[src/rtl/mmio_xbar.sv]
// mmio_xbar: routes one MMIO master request at a time to NCH base/mask-decoded channels.
// Define MMIO_TIMEOUT_EN to end stalled ACCESS phases with an error after TIMEOUT cycles.
module mmio_xbar #(
  parameter int NCH = 4,
  parameter int DW = 32,
  parameter logic [NCH*32-1:0] BASES = {32'h0000_3000, 32'h0000_2000, 32'h0000_1000, 32'h0000_0000},
  parameter logic [NCH*32-1:0] MASKS = {NCH{32'hFFFF_F000}},
  parameter int TIMEOUT = 255
) (
  input  logic              clk,
  input  logic              reset,
  input  logic              valid,
  output logic              ready,
  input  logic [31:0]       addr,
  input  logic [DW-1:0]     dtw,
  output logic [DW-1:0]     dtr,
  input  logic              rw,
  output logic              err,
  output logic [NCH-1:0]    s_valid,
  input  logic [NCH-1:0]    s_ready,
  output logic [31:0]       s_addr,
  output logic [DW-1:0]     s_dtw,
  output logic              s_rw,
  input  logic [NCH*DW-1:0] s_dtr
);
  localparam int SW = NCH > 1 ? $clog2(NCH) : 1;
  typedef enum logic [1:0] {IDLE, ACCESS, DONE} state_t;
  state_t          state_q;
  logic            ready_q, err_q, s_rw_q, hit;
  logic [DW-1:0]   dtr_q, s_dtw_q;
  logic [NCH-1:0]  s_valid_q;
  logic [31:0]     s_addr_q;
  logic [SW-1:0]   sel_q, win;
`ifdef MMIO_TIMEOUT_EN
  localparam int CW = $clog2(TIMEOUT + 1);
  logic [CW-1:0]   cnt_q;
`endif
  // Scanning downwards lets the lowest matching channel win on overlapping windows.
  always_comb begin
    hit = 1'b0;
    win = '0;
    for (int i = NCH - 1; i >= 0; i--)
      if ((addr & MASKS[32*i+:32]) == BASES[32*i+:32]) begin
        hit = 1'b1;
        win = SW'(i);
      end
  end
  always_ff @(posedge clk) begin
    if (reset) begin
      state_q   <= IDLE;
      ready_q   <= 1'b0;
      err_q     <= 1'b0;
      dtr_q     <= '0;
      s_valid_q <= '0;
      s_addr_q  <= '0;
      s_dtw_q   <= '0;
      s_rw_q    <= 1'b0;
      sel_q     <= '0;
`ifdef MMIO_TIMEOUT_EN
      cnt_q     <= '0;
`endif
    end else begin
      case (state_q)
        IDLE: if (valid) begin
          s_dtw_q <= dtw;
          s_rw_q  <= rw;
          if (hit) begin
            sel_q     <= win;
            s_valid_q <= NCH'(1) << win;
            s_addr_q  <= addr & ~MASKS[32*win+:32];
            state_q   <= ACCESS;
`ifdef MMIO_TIMEOUT_EN
            cnt_q     <= '0;
`endif
          end else begin
            err_q   <= 1'b1;
            dtr_q   <= '0;
            ready_q <= 1'b1;
            state_q <= DONE;
          end
        end
        ACCESS: if (s_ready[sel_q]) begin
          dtr_q     <= s_rw_q ? '0 : s_dtr[DW*sel_q+:DW];
          err_q     <= 1'b0;
          s_valid_q <= '0;
          ready_q   <= 1'b1;
          state_q   <= DONE;
        end
`ifdef MMIO_TIMEOUT_EN
        else if (cnt_q == CW'(TIMEOUT)) begin
          dtr_q     <= '0;
          err_q     <= 1'b1;
          s_valid_q <= '0;
          ready_q   <= 1'b1;
          state_q   <= DONE;
        end else cnt_q <= cnt_q + 1'b1;
`endif
        default: begin
          ready_q <= 1'b0;
          state_q <= IDLE;
        end
      endcase
    end
  end
  assign ready   = ready_q;
  assign err     = err_q;
  assign dtr     = dtr_q;
  assign s_valid = s_valid_q;
  assign s_addr  = s_addr_q;
  assign s_dtw   = s_dtw_q;
  assign s_rw    = s_rw_q;
endmodule
[config.mk]
export PLATFORM = ihp-sg13g2
export DESIGN_NAME = mmio_xbar
export DESIGN_NICKNAME = d
export VERILOG_FILES = /design/src/rtl/mmio_xbar.sv
export SDC_FILE = /design/constraint.sdc
export NUM_CORES = 1
export LEC_CHECK = 0
export BUFFER_PORTS_ARGS = -buffer_cell sg13g2_buf_2
export CORE_MARGIN = 22
export CORE_UTILIZATION = 50
export DETAILED_ROUTE_END_ITERATION = 10
export PLACE_DENSITY = 0.88
export SYNTH_ARGS = -nofsm -noshare
export SYNTH_HDL_FRONTEND = slang
export SYNTH_SLANG_ARGS = --single-unit
[constraint.sdc]
create_clock -name clk -period 2.6 [get_ports clk]
set_clock_uncertainty 0.15 [all_clocks]
set_input_delay 0.52 -clock clk [delete_from_list [all_inputs] [get_ports clk]]
set_output_delay 0.52 -clock clk [all_outputs]
set_load 0.05 [all_outputs]
==> impl_results.html, run 1 <==
<table>
<tr><th>Metric</th><th>Value</th></tr>
<tr><th colspan="2">Synthesis</th></tr>
<tr><td>Main synth FF type</td><td>sg13g2_dfrbpq_1</td></tr>
<tr><td>Most repeated cell in the gate-level netlist after synthesis</td><td>sg13g2_nand2_1</td></tr>
<tr><td>Count of unique library cells instantiated by Yosys</td><td>28</td></tr>
<tr><td>Count of synthesis-stage warnings from yosys</td><td>1</td></tr>
<tr><td>Post-synthesis sequential area ratio</td><td>48.6%</td></tr>
<tr><td>List of most frequent post-synthesis cells</td><td>129 x sg13g2_nand2_1, 87 x sg13g2_dfrbpq_1, 54 x sg13g2_a21oi_1</td></tr>
<tr><td>Largest area contributor in the netlist</td><td>sg13g2_dfrbpq_1</td></tr>
<tr><td>Number of synthesized register bits</td><td>87</td></tr>
<tr><td>Synth Instances</td><td>around 470</td></tr>
<tr><td>Cell types occupying the most area after synthesis</td><td>sg13g2_dfrbpq_1 49%, sg13g2_mux4_1 14%, sg13g2_nand2_1 11%, sg13g2_a21oi_1 5.6%, sg13g2_nand3b_1 4.9%</td></tr>
<tr><td>Avg Inst Size Synth</td><td>18.7 um2</td></tr>
<tr><td>Netlist area before placement</td><td>8760 um2</td></tr>
<tr><td>Share of the synthesized area in the top cell type</td><td>~49%</td></tr>
<tr><th colspan="2">Clock tree</th></tr>
<tr><td>TritonCTS clock tree</td><td>done</td></tr>
<tr><td>Clk slew on worst S/H paths</td><td>roughly 30 ps</td></tr>
<tr><td>Clock sinks</td><td>87</td></tr>
<tr><td>Clock Latency Late Sink</td><td>approximately 330 ps</td></tr>
<tr><td>CTS Buf Count</td><td>17</td></tr>
<tr><td>Post-CTS setup buffers</td><td>0</td></tr>
<tr><td>Deepest level of the CTS H-tree</td><td>4</td></tr>
<tr><td>Resized Gates After CTS</td><td>0</td></tr>
<tr><td>Number of hold buffers added after CTS</td><td>0</td></tr>
<tr><td>Clock buffer depth</td><td>2</td></tr>
<tr><td>Cell at the root of the clock tree</td><td>sg13g2_buf_4</td></tr>
<tr><th colspan="2">Floorplan</th></tr>
<tr><td>Top-level port count</td><td>303</td></tr>
<tr><td>Horizontal extent of the die</td><td>~180 um</td></tr>
<tr><td>Tapcell Cnt</td><td>0</td></tr>
<tr><td>Starting Density</td><td>between 50% and 60%</td></tr>
<tr><td>Vertical die dimension</td><td>about 180 um</td></tr>
<tr><td>Die area</td><td>31100 um2</td></tr>
<tr><td>Area of the placeable core</td><td>about 17000 um2</td></tr>
<tr><td>Number of placement rows</td><td>34</td></tr>
<tr><th colspan="2">Critical path</th></tr>
<tr><td>Slowest-stage cell, CP</td><td>sg13g2_dfrbpq_1</td></tr>
<tr><td>End of the worst register-to-register path</td><td>dtr[8]</td></tr>
<tr><td>Cell count of the worst reg-to-reg path</td><td>7</td></tr>
<tr><td>Maximum fanout along the worst path</td><td>8</td></tr>
<tr><td>CP dominant cell by count</td><td>sg13g2_buf_1</td></tr>
<tr><td>WP data required</td><td>approximately 2700 ps</td></tr>
<tr><td>Critical Path Sink Type</td><td>flip-flop</td></tr>
<tr><td>Worst path cell trace</td><td>mux4_1 &gt; a22oi_1 &gt; a21o_2 &gt; buf_1 &gt; buf_1 &gt; nand3b_1 &gt; o21ai_1</td></tr>
<tr><td>Startpoint type of the worst setup path</td><td>flip-flop</td></tr>
<tr><td>Source of the critical timing path</td><td>sel_q[0]</td></tr>
<tr><td>Worst reg2reg startpoint</td><td>sel_q[0]</td></tr>
<tr><td>Startpoint-to-endpoint class of the critical path</td><td>reg2reg</td></tr>
<tr><td>Endpoint arrival time on the critical path</td><td>about 2100 ps</td></tr>
<tr><td>Worst R2R Setup Slack</td><td>550 ps</td></tr>
<tr><td>Crit path largest cell delay</td><td>400 ps</td></tr>
<tr><th colspan="2">Flow run</th></tr>
<tr><td>Number of max-capacitance violations reported</td><td>0</td></tr>
<tr><th colspan="2">Placed design</th></tr>
<tr><td>Input/output buffers</td><td>roughly 280</td></tr>
<tr><td>HPWL Detailed</td><td>approximately 22000 um</td></tr>
<tr><td>DP Cell Count</td><td>~840</td></tr>
<tr><td>Final GP Congestion</td><td>0.664</td></tr>
<tr><th colspan="2">Min path</th></tr>
<tr><td>Hold Path Depth</td><td>2</td></tr>
<tr><td>Kind of path behind the tightest hold check</td><td>reg2reg</td></tr>
<tr><td>Beginning of the worst hold path</td><td>s_addr[11]</td></tr>
<tr><td>Endpoint of the worst hold-timing path</td><td>s_addr[11]</td></tr>
<tr><th colspan="2">Power</th></tr>
<tr><td>Clock group share of total power</td><td>a little over a quarter</td></tr>
<tr><td>Switching share of power</td><td>a little under a fifth</td></tr>
<tr><td>Leakage component of the power</td><td>about 380 nW</td></tr>
<tr><td>Maximum VDD drop</td><td>0.00723 V</td></tr>
<tr><td>Power per cell area</td><td>around 250 nW/um2</td></tr>
<tr><td>NetSw</td><td>~540 uW</td></tr>
<tr><td>Cell-internal power</td><td>2.46 mW</td></tr>
<tr><td>Share of power burned in registers</td><td>around three fifths</td></tr>
<tr><td>Combinational group share of total power</td><td>a little over a tenth</td></tr>
<tr><th colspan="2">Detailed routing</th></tr>
<tr><td>Via count</td><td>~4500</td></tr>
<tr><td># DRC</td><td>0</td></tr>
<tr><td>Number of iterations in the first detailed-routing pass</td><td>4</td></tr>
<tr><td>Wire per inst</td><td>about 28 um</td></tr>
<tr><td>Antenna-violating nets left</td><td>0</td></tr>
<tr><td>Wire length reported by the detailed router</td><td>roughly 25000 um</td></tr>
<tr><td>DRC violation total after the first TritonRoute iteration</td><td>161</td></tr>
<tr><td>Mean number of vias per cell</td><td>slightly above 5</td></tr>
<tr><th colspan="2">Timing</th></tr>
<tr><td>Rel. slew slack</td><td>between 80% and 90%</td></tr>
<tr><td>Pins Over Slew Limit</td><td>0</td></tr>
<tr><td>Setup repair after global routing missed its margin</td><td>no</td></tr>
<tr><td>Count of final hold-check violations</td><td>0</td></tr>
<tr><td>Peak Freq</td><td>0.487 GHz</td></tr>
<tr><td>Time the worst path needs with I/O delays and setup</td><td>2050 ps</td></tr>
<tr><td>Worst-Margin Slew</td><td>roughly 390 ps</td></tr>
<tr><td>Max-fanout violation count</td><td>1</td></tr>
<tr><td>Number of failing setup endpoints in the final timing report</td><td>0</td></tr>
<tr><td>Final worst path period share</td><td>79.0%</td></tr>
<tr><td>Total negative slack</td><td>0 ps</td></tr>
<tr><th colspan="2">Global route</th></tr>
<tr><td>Pin count of the biggest net entering global routing</td><td>17</td></tr>
<tr><td>Initial antenna violation count</td><td>0</td></tr>
<tr><td>Vias in the first global route</td><td>around 4800</td></tr>
<tr><td>Aggregate global routing overflow</td><td>0</td></tr>
<tr><td>Wire length of the first global-routing pass</td><td>between 30000 and 40000 um</td></tr>
<tr><td>Overall routing resource usage</td><td>10.3%</td></tr>
<tr><th colspan="2">Outcome</th></tr>
<tr><td>Outcome</td><td>complete, but fails checks</td></tr>
<tr><td>Violated checks</td><td>max-fanout violations</td></tr>
<tr><th colspan="2">Finish</th></tr>
<tr><td>Final non-filler cell total</td><td>867</td></tr>
<tr><td>Diodes inserted</td><td>0</td></tr>
<tr><td>Share of layout cells above drive strength 1</td><td>35.1%</td></tr>
<tr><td># nets final</td><td>about 1100</td></tr>
<tr><td>Layout overhead on the synthesized area</td><td>38.8%</td></tr>
</table>
## worst max-delay path by stage
stage               slack [ps]      end
finish                     550   dtr[8]
global route               450   dtr[8]
CTS                        570   dtr[8]
detailed placement         470   dtr[8]
global placement           550   dtr[5]
floorplan                  910  dtr[10]
## sequential cells by signal (all words and copies together), names as in the netlist
register and cells:
dtr 32, err 1, ready 1, s_addr 12, s_dtw 32, s_rw 1
s_valid 4, sel_q 2, state_q 2
## routing by layer
metal   track usage, %  wire (um)
Metal2            25.1      12800
Metal3            17.1      11500
Metal4           0.102        329
Metal5               0          0
## per-stage QoR
step                      util [%]  area (um2)  setup WS (ps)  power, mW  hold WS, ps
after floorplan                  -        9530            915       2.07          113
after global placement        69.1       11700            552       2.19          123
after detailed placement      69.1       11700            474       2.20          135
after CTS                     71.7       12200            575       3.01          145
after global routing          71.7       12200            453       3.09          165
final                         71.7       12200            547       3.00          145
## kinds of logic after synthesis
logic type,share of synthesized area (%)
simple gates,18.5
compound gates,9.90
flops,48.6
buf+inv,8.45
mux,14.3
other cells,0.166
## cells in the final DEF (no fill, tap or decap)
master           netlist  final
sg13g2_buf_8           7     16
sg13g2_or4_1           3      3
sg13g2_dfrbpq_1       87     87
sg13g2_nor2b_2         1      1
sg13g2_nor3_2          1      1
sg13g2_o21ai_1        36     36
sg13g2_nor2b_1         2      2
sg13g2_a21o_2          1      1
sg13g2_nand3b_1       34     34
sg13g2_nor3_1          3      3
sg13g2_nor4_2          1      1
sg13g2_a21oi_1        54     54
sg13g2_inv_1           3     12
sg13g2_a22oi_1         2      2
sg13g2_nand2_1       129    129
sg13g2_nor2_1          1      1
sg13g2_a221oi_1        1      1
sg13g2_tiehi           1     87
sg13g2_and2_1          3      3
sg13g2_nand4_1         2      2
sg13g2_and3_1          2      2
sg13g2_mux4_1         33     33
sg13g2_nor4_1          3      3
sg13g2_buf_1          46     49
sg13g2_buf_2           5    283
sg13g2_buf_4           3      1
sg13g2_tielo           1     20
## critical path: cells and delay by family, from the launching register on
| kind | cells | cell delay [ps] |
|---|---|---|
| AO/OA/AOI/OAI | 3 | 490 |
| buffers and inverters | 2 | 370 |
| flip-flops | 1 | 400 |
| multiplexers | 1 | 370 |
| AND/OR/NAND/NOR | 1 | 130 |
## area by class of cell
class,count,area (um2)
Fill cell,776,4800
Clock buffer,17,392
Timing Repair Buffer,332,2920
Tie cell,107,777
Sequential cell,87,4260
Clock inverter,9,49.0
Multi-Input combinational cell,312,3750
Inverter,3,16.3
## power groups by stage
stage | Clock (mW) | Combinational (mW) | Sequential (mW)
final | 0.818 | 0.330 | 1.86
after detailed placement | 0 | 0.324 | 1.88
after global placement | 0 | 0.315 | 1.87
after global routing | 0.878 | 0.355 | 1.86
after floorplan | 0 | 0.152 | 1.92
after CTS | 0.831 | 0.325 | 1.86
(Power assumes the default switching activity.)
==> inputs of run 2 (changes only) <==
--- a/config.mk
+++ b/config.mk
@@ -7,9 +7,9 @@
 export LEC_CHECK = 0
 export BUFFER_PORTS_ARGS = -buffer_cell sg13g2_buf_2
 export CORE_MARGIN = 22
-export CORE_UTILIZATION = 50
+export CORE_UTILIZATION = 42
 export DETAILED_ROUTE_END_ITERATION = 10
-export PLACE_DENSITY = 0.88
+export PLACE_DENSITY = 0.78
 export SYNTH_ARGS = -nofsm -noshare
 export SYNTH_HDL_FRONTEND = slang
 export SYNTH_SLANG_ARGS = --single-unit
==> constraint.sdc (replaced) <==
create_clock -name clk -period 1.84 [get_ports clk]
set_clock_uncertainty 0.15 [all_clocks]
set_input_delay 0.368 -clock clk [delete_from_list [all_inputs] [get_ports clk]]
set_output_delay 0.368 -clock clk [all_outputs]
set_load 0.05 [all_outputs]
==> run 2 against run 1 <==
Compared with the run above:
- global-route usage fell by 1.3 points
- critical path depth did not move
- largest power group unchanged
- power rose by 66%
- the flow still finishes with violations (max-fanout violations)
- maximum frequency rose by 29%
- worst setup slack got worse by 300 ps
- non-clock buffer count rose by 12
- register-to-register slack got worse by 300 ps
- count of clock-buffer cells in the layout did not move
- clock power rose by 130%
==> impl_results.html, run 2 (synthesis gave the netlist of run 1 again) <==
<table>
<tr><th>Metric</th><th>Value</th></tr>
<tr><th colspan="2">Finish</th></tr>
<tr><td># nets final</td><td>between 1000 and 1500</td></tr>
<tr><td>Share of layout cells above drive strength 1</td><td>~36%</td></tr>
<tr><td>FF+latch area</td><td>~4300 um2</td></tr>
<tr><td>Most frequent standard cell in the layout excluding fill and tap cells</td><td>sg13g2_buf_2</td></tr>
<tr><td>Total area of multi-input combinational cells</td><td>3750 um2</td></tr>
<tr><td>Layout overhead on the synthesized area</td><td>44.7%</td></tr>
<tr><td>Filler cells</td><td>approximately 1100</td></tr>
<tr><td>Diodes inserted</td><td>0</td></tr>
<tr><td>Commonest cells after routing, fill and taps aside</td><td>289 x sg13g2_buf_2, 129 x sg13g2_nand2_1, 87 x sg13g2_dfrbpq_1, 87 x sg13g2_tiehi, 54 x sg13g2_a21oi_1</td></tr>
<tr><th colspan="2">Clock tree</th></tr>
<tr><td>Post-CTS setup buffers</td><td>0</td></tr>
<tr><td>Deepest level of the CTS H-tree</td><td>4</td></tr>
<tr><td>Number of hold buffers added after CTS</td><td>0</td></tr>
<tr><td>TritonCTS clock tree</td><td>done</td></tr>
<tr><td>Resized Gates After CTS</td><td>0</td></tr>
<tr><td>Clk slew on worst S/H paths</td><td>~30 ps</td></tr>
<tr><td>Cell at the root of the clock tree</td><td>sg13g2_buf_8</td></tr>
<tr><td>Clock Latency Late Sink</td><td>approximately 290 ps</td></tr>
<tr><td>CTS Buf Count</td><td>17</td></tr>
<tr><td>Clock sinks</td><td>87</td></tr>
<tr><td>Clock buffer depth</td><td>2</td></tr>
<tr><th colspan="2">Timing</th></tr>
<tr><td>Count of final hold-check violations</td><td>0</td></tr>
<tr><td>Total negative slack</td><td>0 ps</td></tr>
<tr><td>Min Hold Slack</td><td>slightly below 100 ps</td></tr>
<tr><td>Worst-Margin Slew</td><td>between 200 and 300 ps</td></tr>
<tr><td>Rel. slew slack</td><td>between 80% and 90%</td></tr>
<tr><td>Time the worst path needs with I/O delays and setup</td><td>1590 ps</td></tr>
<tr><td>Peak Freq</td><td>between 0.6 and 0.7 GHz</td></tr>
<tr><td>Final worst path period share</td><td>86.6%</td></tr>
<tr><td>Setup repair after global routing missed its margin</td><td>no</td></tr>
<tr><td>Max-fanout violation count</td><td>1</td></tr>
<tr><td>Pins Over Slew Limit</td><td>0</td></tr>
<tr><td>Number of failing setup endpoints in the final timing report</td><td>0</td></tr>
<tr><th colspan="2">Placed design</th></tr>
<tr><td>Input/output buffers</td><td>~280</td></tr>
<tr><td>Final GP Congestion</td><td>roughly 0.64</td></tr>
<tr><td>HPWL Detailed</td><td>~21000 um</td></tr>
<tr><th colspan="2">Outcome</th></tr>
<tr><td>Outcome</td><td>complete, but fails checks</td></tr>
<tr><td>Violated checks</td><td>max-fanout violations</td></tr>
<tr><th colspan="2">Floorplan</th></tr>
<tr><td>Tapcell Cnt</td><td>0</td></tr>
<tr><td>Die area</td><td>between 30000 and 40000 um2</td></tr>
<tr><td>Horizontal extent of the die</td><td>between 150 and 200 um</td></tr>
<tr><td>Vertical die dimension</td><td>188 um</td></tr>
<tr><td>Area of the placeable core</td><td>20700 um2</td></tr>
<tr><td>Starting Density</td><td>about 42%</td></tr>
<tr><td>Top-level port count</td><td>slightly above 300</td></tr>
<tr><td>Number of placement rows</td><td>38</td></tr>
<tr><th colspan="2">Detailed routing</th></tr>
<tr><td>Number of iterations in the first detailed-routing pass</td><td>4</td></tr>
<tr><td># DRC</td><td>0</td></tr>
<tr><td>Wire per inst</td><td>27.4 um</td></tr>
<tr><td>DRC violation total after the first TritonRoute iteration</td><td>between 150 and 200</td></tr>
<tr><td>Antenna-violating nets left</td><td>0</td></tr>
<tr><td>Mean number of vias per cell</td><td>approximately 5.0</td></tr>
<tr><td>Via count</td><td>between 4000 and 5000</td></tr>
<tr><td>Wire length reported by the detailed router</td><td>about 24000 um</td></tr>
<tr><th colspan="2">Global route</th></tr>
<tr><td>Vias in the first global route</td><td>around 4800</td></tr>
<tr><td>Initial antenna violation count</td><td>0</td></tr>
<tr><td>Pin count of the biggest net entering global routing</td><td>17</td></tr>
<tr><td>Aggregate global routing overflow</td><td>0</td></tr>
<tr><td>Wire length of the first global-routing pass</td><td>roughly 35000 um</td></tr>
<tr><td>Overall routing resource usage</td><td>under 10%</td></tr>
<tr><th colspan="2">Critical path</th></tr>
<tr><td>Critical Path Sink Type</td><td>flip-flop</td></tr>
<tr><td>Slowest-stage cell, CP</td><td>sg13g2_mux4_1</td></tr>
<tr><td>Worst path cell trace</td><td>mux4_1 &gt; a22oi_1 &gt; a21o_2 &gt; buf_1 &gt; buf_8 &gt; nand3b_1 &gt; o21ai_1</td></tr>
<tr><td>Startpoint-to-endpoint class of the critical path</td><td>reg2reg</td></tr>
<tr><td>Maximum fanout along the worst path</td><td>8</td></tr>
<tr><td>WP data required</td><td>about 1800 ps</td></tr>
<tr><td>Endpoint arrival time on the critical path</td><td>~1600 ps</td></tr>
<tr><td>Worst R2R Setup Slack</td><td>250 ps</td></tr>
<tr><td>Startpoint type of the worst setup path</td><td>flip-flop</td></tr>
<tr><td>Crit path largest cell delay</td><td>~350 ps</td></tr>
<tr><th colspan="2">Power</th></tr>
<tr><td>Cell-internal power</td><td>around 4.1 mW</td></tr>
<tr><td>Switching share of power</td><td>between 10% and 20%</td></tr>
<tr><td>Power per cell area</td><td>between 300 and 400 nW/um2</td></tr>
<tr><td>NetSw</td><td>857 uW</td></tr>
<tr><td>Maximum VDD drop</td><td>around 0.0048 V</td></tr>
<tr><td>Leakage component of the power</td><td>584 nW</td></tr>
<tr><td>Combinational group share of total power</td><td>a little under a tenth</td></tr>
<tr><td>Clock group share of total power</td><td>a little under two fifths</td></tr>
<tr><td>Share of power burned in registers</td><td>a little over half</td></tr>
<tr><td>PnR Total Power</td><td>between 4 and 5 mW</td></tr>
<tr><th colspan="2">Flow run</th></tr>
<tr><td>Number of max-capacitance violations reported</td><td>0</td></tr>
<tr><th colspan="2">Min path</th></tr>
<tr><td>Kind of path behind the tightest hold check</td><td>in2reg</td></tr>
</table>
## run 2: cell count changes in the layout (fill, tap and decap cells not counted), sizes merged
cell / delta
buf: +12
## run 2: per-stage QoR
step | std cells | utilization, % | instance area (um2) | worst slack (ps)
after floorplan | 573 | - | 9530 | 307
after global placement | 853 | 57.4 | 11900 | 143
after detailed placement | 853 | 57.4 | 11900 | 113
after CTS | 879 | 61.3 | 12700 | 218
after global routing | 879 | 61.3 | 12700 | 130
final | 879 | 61.3 | 12700 | 246
## run 2: routing by layer
layer | vias to the layer above | GRT usage, % | routed length (um)
Metal2 | 1952 | 20.2 | 11800
Metal3 | 34 | 16.1 | 12200
Metal4 | 0 | 0.0628 | 161
Metal1 | 2435 | - | -
Metal5 | - | 0 | 0
## run 2: area by class of cell
type / count / share of cell area [%]
clock inverters: 9 / 0.386
multi-input cells: 312 / 29.6
inverters: 3 / 0.129
tie cells: 107 / 6.13
flip-flops and latches: 87 / 33.6
clock buffers: 17 / 5.91
repair buffers: 344 / 24.3
## run 2: worst paths after layout
kind,endpoint,depth (start not counted),start
worst max register to register,dtr[23],7,sel_q[0]
worst min register to register,err,2,err
worst min-delay path,s_addr[10],2,reset
worst max-delay path,dtr[23],7,sel_q[0]
## run 2: worst max-delay path, delay by kind of cell (launching register included)
kind,cells,cell delay (ps)
compound gates,3,360
buf+inv,2,220
flops,1,290
mux,1,350
simple gates,1,90
## run 2: power by group through the flow
stage          sequential [mW]  clock, mW  combinational [mW]
4_1_cts                   2.63       1.93               0.470
2_1_floorplan             2.72          0               0.215
3_3_place_gp              2.65          0               0.463
5_1_grt                   2.63       2.01               0.510
6_report                  2.63       1.89               0.475
3_5_place_dp              2.65          0               0.469
==> inputs of run 3 (changes only) <==
--- a/config.mk
+++ b/config.mk
@@ -7,9 +7,9 @@
 export LEC_CHECK = 0
 export BUFFER_PORTS_ARGS = -buffer_cell sg13g2_buf_2
 export CORE_MARGIN = 22
-export CORE_UTILIZATION = 42
+export CORE_UTILIZATION = 30
 export DETAILED_ROUTE_END_ITERATION = 10
-export PLACE_DENSITY = 0.78
+export PLACE_DENSITY = 0.71
 export SYNTH_ARGS = -nofsm -noshare
 export SYNTH_HDL_FRONTEND = slang
 export SYNTH_SLANG_ARGS = --single-unit
==> constraint.sdc (replaced) <==
create_clock -name clk -period 1.84 [get_ports clk]
set_clock_uncertainty 0.15 [all_clocks]
set_input_delay 0.092 -clock clk [delete_from_list [all_inputs] [get_ports clk]]
set_output_delay 0.092 -clock clk [all_outputs]
set_load 0.05 [all_outputs]
==> run 3 against run 2 <==
Compared with the run above:
- sequential power hardly changed
- sequential share of layout area is 4.5 points lower
- maximum frequency is 7.0% lower
- combinational power is 35% higher
- the run still ends with max-fanout violations unresolved
- register-to-register slack worse by 120 ps
- count of clock-buffer cells in the layout stayed put
- flip-flop and latch count stayed put
- worst setup slack worse by 120 ps
- critical path depth is 1 lower
- final cell count is 14% higher
==> impl_results.html, run 3 (synthesis gave the netlist of run 1 again) <==
<table>
<tr><th>Metric</th><th>Value</th></tr>
<tr><th colspan="2">Timing</th></tr>
<tr><td>Min Hold Slack</td><td>approximately 13 ps</td></tr>
<tr><td>Total negative slack</td><td>0 ps</td></tr>
<tr><td>Max-fanout violation count</td><td>1</td></tr>
<tr><td>Rel. slew slack</td><td>a little over four fifths</td></tr>
<tr><td>Number of failing setup endpoints in the final timing report</td><td>0</td></tr>
<tr><td>Time the worst path needs with I/O delays and setup</td><td>between 1500 and 2000 ps</td></tr>
<tr><td>Setup repair after global routing missed its margin</td><td>no</td></tr>
<tr><td>Peak Freq</td><td>between 0.5 and 0.6 GHz</td></tr>
<tr><td>Worst-Margin Slew</td><td>~380 ps</td></tr>
<tr><td>Final worst path period share</td><td>roughly 93%</td></tr>
<tr><td>Count of final hold-check violations</td><td>0</td></tr>
<tr><td>Pins Over Slew Limit</td><td>0</td></tr>
<tr><th colspan="2">Critical path</th></tr>
<tr><td>Worst path cell trace</td><td>buf_1 &gt; buf_1 &gt; mux4_1 &gt; dlygate4sd3_1 &gt; nand2_1 &gt; o21ai_1</td></tr>
<tr><td>Startpoint type of the worst setup path</td><td>flip-flop</td></tr>
<tr><td>Cell count of the worst reg-to-reg path</td><td>6</td></tr>
<tr><td>Worst R2R Setup Slack</td><td>between 100 and 150 ps</td></tr>
<tr><td>End of the worst register-to-register path</td><td>dtr[6]</td></tr>
<tr><td>Worst reg2reg startpoint</td><td>sel_q[0]</td></tr>
<tr><td>Critical Path Sink Type</td><td>flip-flop</td></tr>
<tr><td>Slowest-stage cell, CP</td><td>sg13g2_dlygate4sd3_1</td></tr>
<tr><td>Endpoint arrival time on the critical path</td><td>about 1700 ps</td></tr>
<tr><td>Maximum fanout along the worst path</td><td>8</td></tr>
<tr><td>Startpoint-to-endpoint class of the critical path</td><td>reg2reg</td></tr>
<tr><td>CP dominant cell by count</td><td>sg13g2_buf_1</td></tr>
<tr><td>Crit path largest cell delay</td><td>approximately 380 ps</td></tr>
<tr><td>WP data required</td><td>1860 ps</td></tr>
<tr><th colspan="2">Placed design</th></tr>
<tr><td>Input/output buffers</td><td>between 200 and 300</td></tr>
<tr><td>Placed inst area</td><td>about 12000 um2</td></tr>
<tr><td>Final GP Congestion</td><td>about 0.62</td></tr>
<tr><td>HPWL Detailed</td><td>~22000 um</td></tr>
<tr><th colspan="2">Clock tree</th></tr>
<tr><td>Clk slew on worst S/H paths</td><td>30 ps</td></tr>
<tr><td>Post-CTS setup buffers</td><td>0</td></tr>
<tr><td>CTS Buf Count</td><td>17</td></tr>
<tr><td>Clock Latency Late Sink</td><td>300 ps</td></tr>
<tr><td>TritonCTS clock tree</td><td>done</td></tr>
<tr><td>Deepest level of the CTS H-tree</td><td>4</td></tr>
<tr><td>Cell at the root of the clock tree</td><td>sg13g2_buf_8</td></tr>
<tr><td>Clock sinks</td><td>between 80 and 90</td></tr>
<tr><td>Clock buffer depth</td><td>2</td></tr>
<tr><th colspan="2">Global route</th></tr>
<tr><td>Pin count of the biggest net entering global routing</td><td>17</td></tr>
<tr><td>Vias in the first global route</td><td>5454</td></tr>
<tr><td>Wire length of the first global-routing pass</td><td>about 42000 um</td></tr>
<tr><td>Initial antenna violation count</td><td>0</td></tr>
<tr><td>Aggregate global routing overflow</td><td>0</td></tr>
<tr><td>Overall routing resource usage</td><td>8.47%</td></tr>
<tr><th colspan="2">Detailed routing</th></tr>
<tr><td>Antenna-violating nets left</td><td>0</td></tr>
<tr><td>DRC violation total after the first TritonRoute iteration</td><td>roughly 210</td></tr>
<tr><td>Via count</td><td>between 5000 and 6000</td></tr>
<tr><td>Number of iterations in the first detailed-routing pass</td><td>4</td></tr>
<tr><td>Wire per inst</td><td>between 20 and 30 um</td></tr>
<tr><td>Wire length reported by the detailed router</td><td>a little under 30000 um</td></tr>
<tr><td>Mean number of vias per cell</td><td>5.22</td></tr>
<tr><td># DRC</td><td>0</td></tr>
<tr><th colspan="2">Floorplan</th></tr>
<tr><td>Horizontal extent of the die</td><td>about 210 um</td></tr>
<tr><td>Area of the placeable core</td><td>29000 um2</td></tr>
<tr><td>Tapcell Cnt</td><td>0</td></tr>
<tr><td>Vertical die dimension</td><td>215 um</td></tr>
<tr><td>Top-level port count</td><td>around 300</td></tr>
<tr><td>Starting Density</td><td>30.2%</td></tr>
<tr><td>Number of placement rows</td><td>45</td></tr>
<tr><td>Die area</td><td>46200 um2</td></tr>
<tr><th colspan="2">Min path</th></tr>
<tr><td>Kind of path behind the tightest hold check</td><td>in2reg</td></tr>
<tr><td>Beginning of the worst hold path</td><td>s_dtr[51]</td></tr>
<tr><td>Hold Path Depth</td><td>4</td></tr>
<tr><td>Endpoint of the worst hold-timing path</td><td>dtr[19]</td></tr>
<tr><th colspan="2">Power</th></tr>
<tr><td>Maximum VDD drop</td><td>a little over 0.006 V</td></tr>
<tr><td>Leakage component of the power</td><td>1020 nW</td></tr>
<tr><td>Power per cell area</td><td>between 300 and 400 nW/um2</td></tr>
<tr><th colspan="2">Finish</th></tr>
<tr><td>Diodes inserted</td><td>0</td></tr>
<tr><td>Commonest cells after routing, fill and taps aside</td><td>286 x sg13g2_buf_2, 129 x sg13g2_nand2_1, 124 x sg13g2_dlygate4sd3_1, 87 x sg13g2_dfrbpq_1, 87 x sg13g2_tiehi</td></tr>
<tr><td>Non-Filler Cell Area, Final</td><td>14600 um2</td></tr>
<tr><td>Share of layout cells above drive strength 1</td><td>31.0%</td></tr>
<tr><td># nets final</td><td>1194</td></tr>
<tr><td>Layout overhead on the synthesized area</td><td>67.1%</td></tr>
<tr><td>Most frequent standard cell in the layout excluding fill and tap cells</td><td>sg13g2_buf_2</td></tr>
<tr><th colspan="2">Outcome</th></tr>
<tr><td>Violated checks</td><td>max-fanout violations</td></tr>
<tr><td>Outcome</td><td>complete, but fails checks</td></tr>
<tr><th colspan="2">Flow run</th></tr>
<tr><td>Number of max-capacitance violations reported</td><td>0</td></tr>
</table>
[run 3: changes by cell type in the layout (fill, tap and decap cells not counted), sizes merged]
| cell | delta |
|---|---|
| dlygate4sd3 | +124 |
| buf | -2 |
[run 3: worst max-delay path by stage]
stage               startpoint         end  slack (ps)  cells after the start
finish                sel_q[0]      dtr[6]         130                      6
global route          sel_q[0]     dtr[31]          10                      6
CTS                 state_q[0]  s_valid[2]          80                      7
detailed placement    addr[30]     dtr[10]         160                      9
global placement      sel_q[0]     dtr[20]         250                      5
floorplan             sel_q[0]     dtr[10]         460                     10
[run 3: report_power, final]
group          total (mW)  switching, mW  internal [mW]
clock network        1.92          0.607           1.31
registers            2.63         0.0144           2.61
logic               0.641          0.299          0.342
[run 3: metal layers]
layer | GRT usage (%) | share of wire [%] | wire [um] | vias to the layer above
Metal1 | - | - | - | 2672
Metal3 | 12.0 | 40 | 11800 | 168
Metal5 | 0 | 0 | 0 | -
Metal2 | 22.7 | 55 | 16300 | 2390
Metal4 | 0.510 | 4.7 | 1390 | 0
[run 3: stage by stage]
step,cells,setup WS (ps),power (mW),util [%]
3_3_place_gp,849,250,3.10,40.7
4_1_cts,1001,75.8,5.22,50.5
6_report,1001,127,5.19,50.5
2_1_floorplan,573,458,2.93,-
5_1_grt,1001,13.5,5.37,50.5
3_5_place_dp,851,157,3.11,40.8
[run 3: layout make-up]
class                   count  area, um2
flip-flops and latches     87       4260
tie cells                 107        777
multi-input cells         312       3750
clock buffers              17        749
clock inverters             9       49.0
inverters                   3       16.3
repair buffers            466       5040
fillers                  1601      14300
[run 3: what timing repair did]
item,CTS,global route
endpoints found under the hold margin,81,0
setup endpoints to repair,0,1
resized for setup,0,3
hold buffers,124,0
[run 3: critical path: cells and delay by family, from the launching register on]
family	cells	cell delay [ps]
flip-flops	1	210
multiplexers	1	260
buffers and inverters	3	870
AND/OR/NAND/NOR	1	50
AO/OA/AOI/OAI	1	60
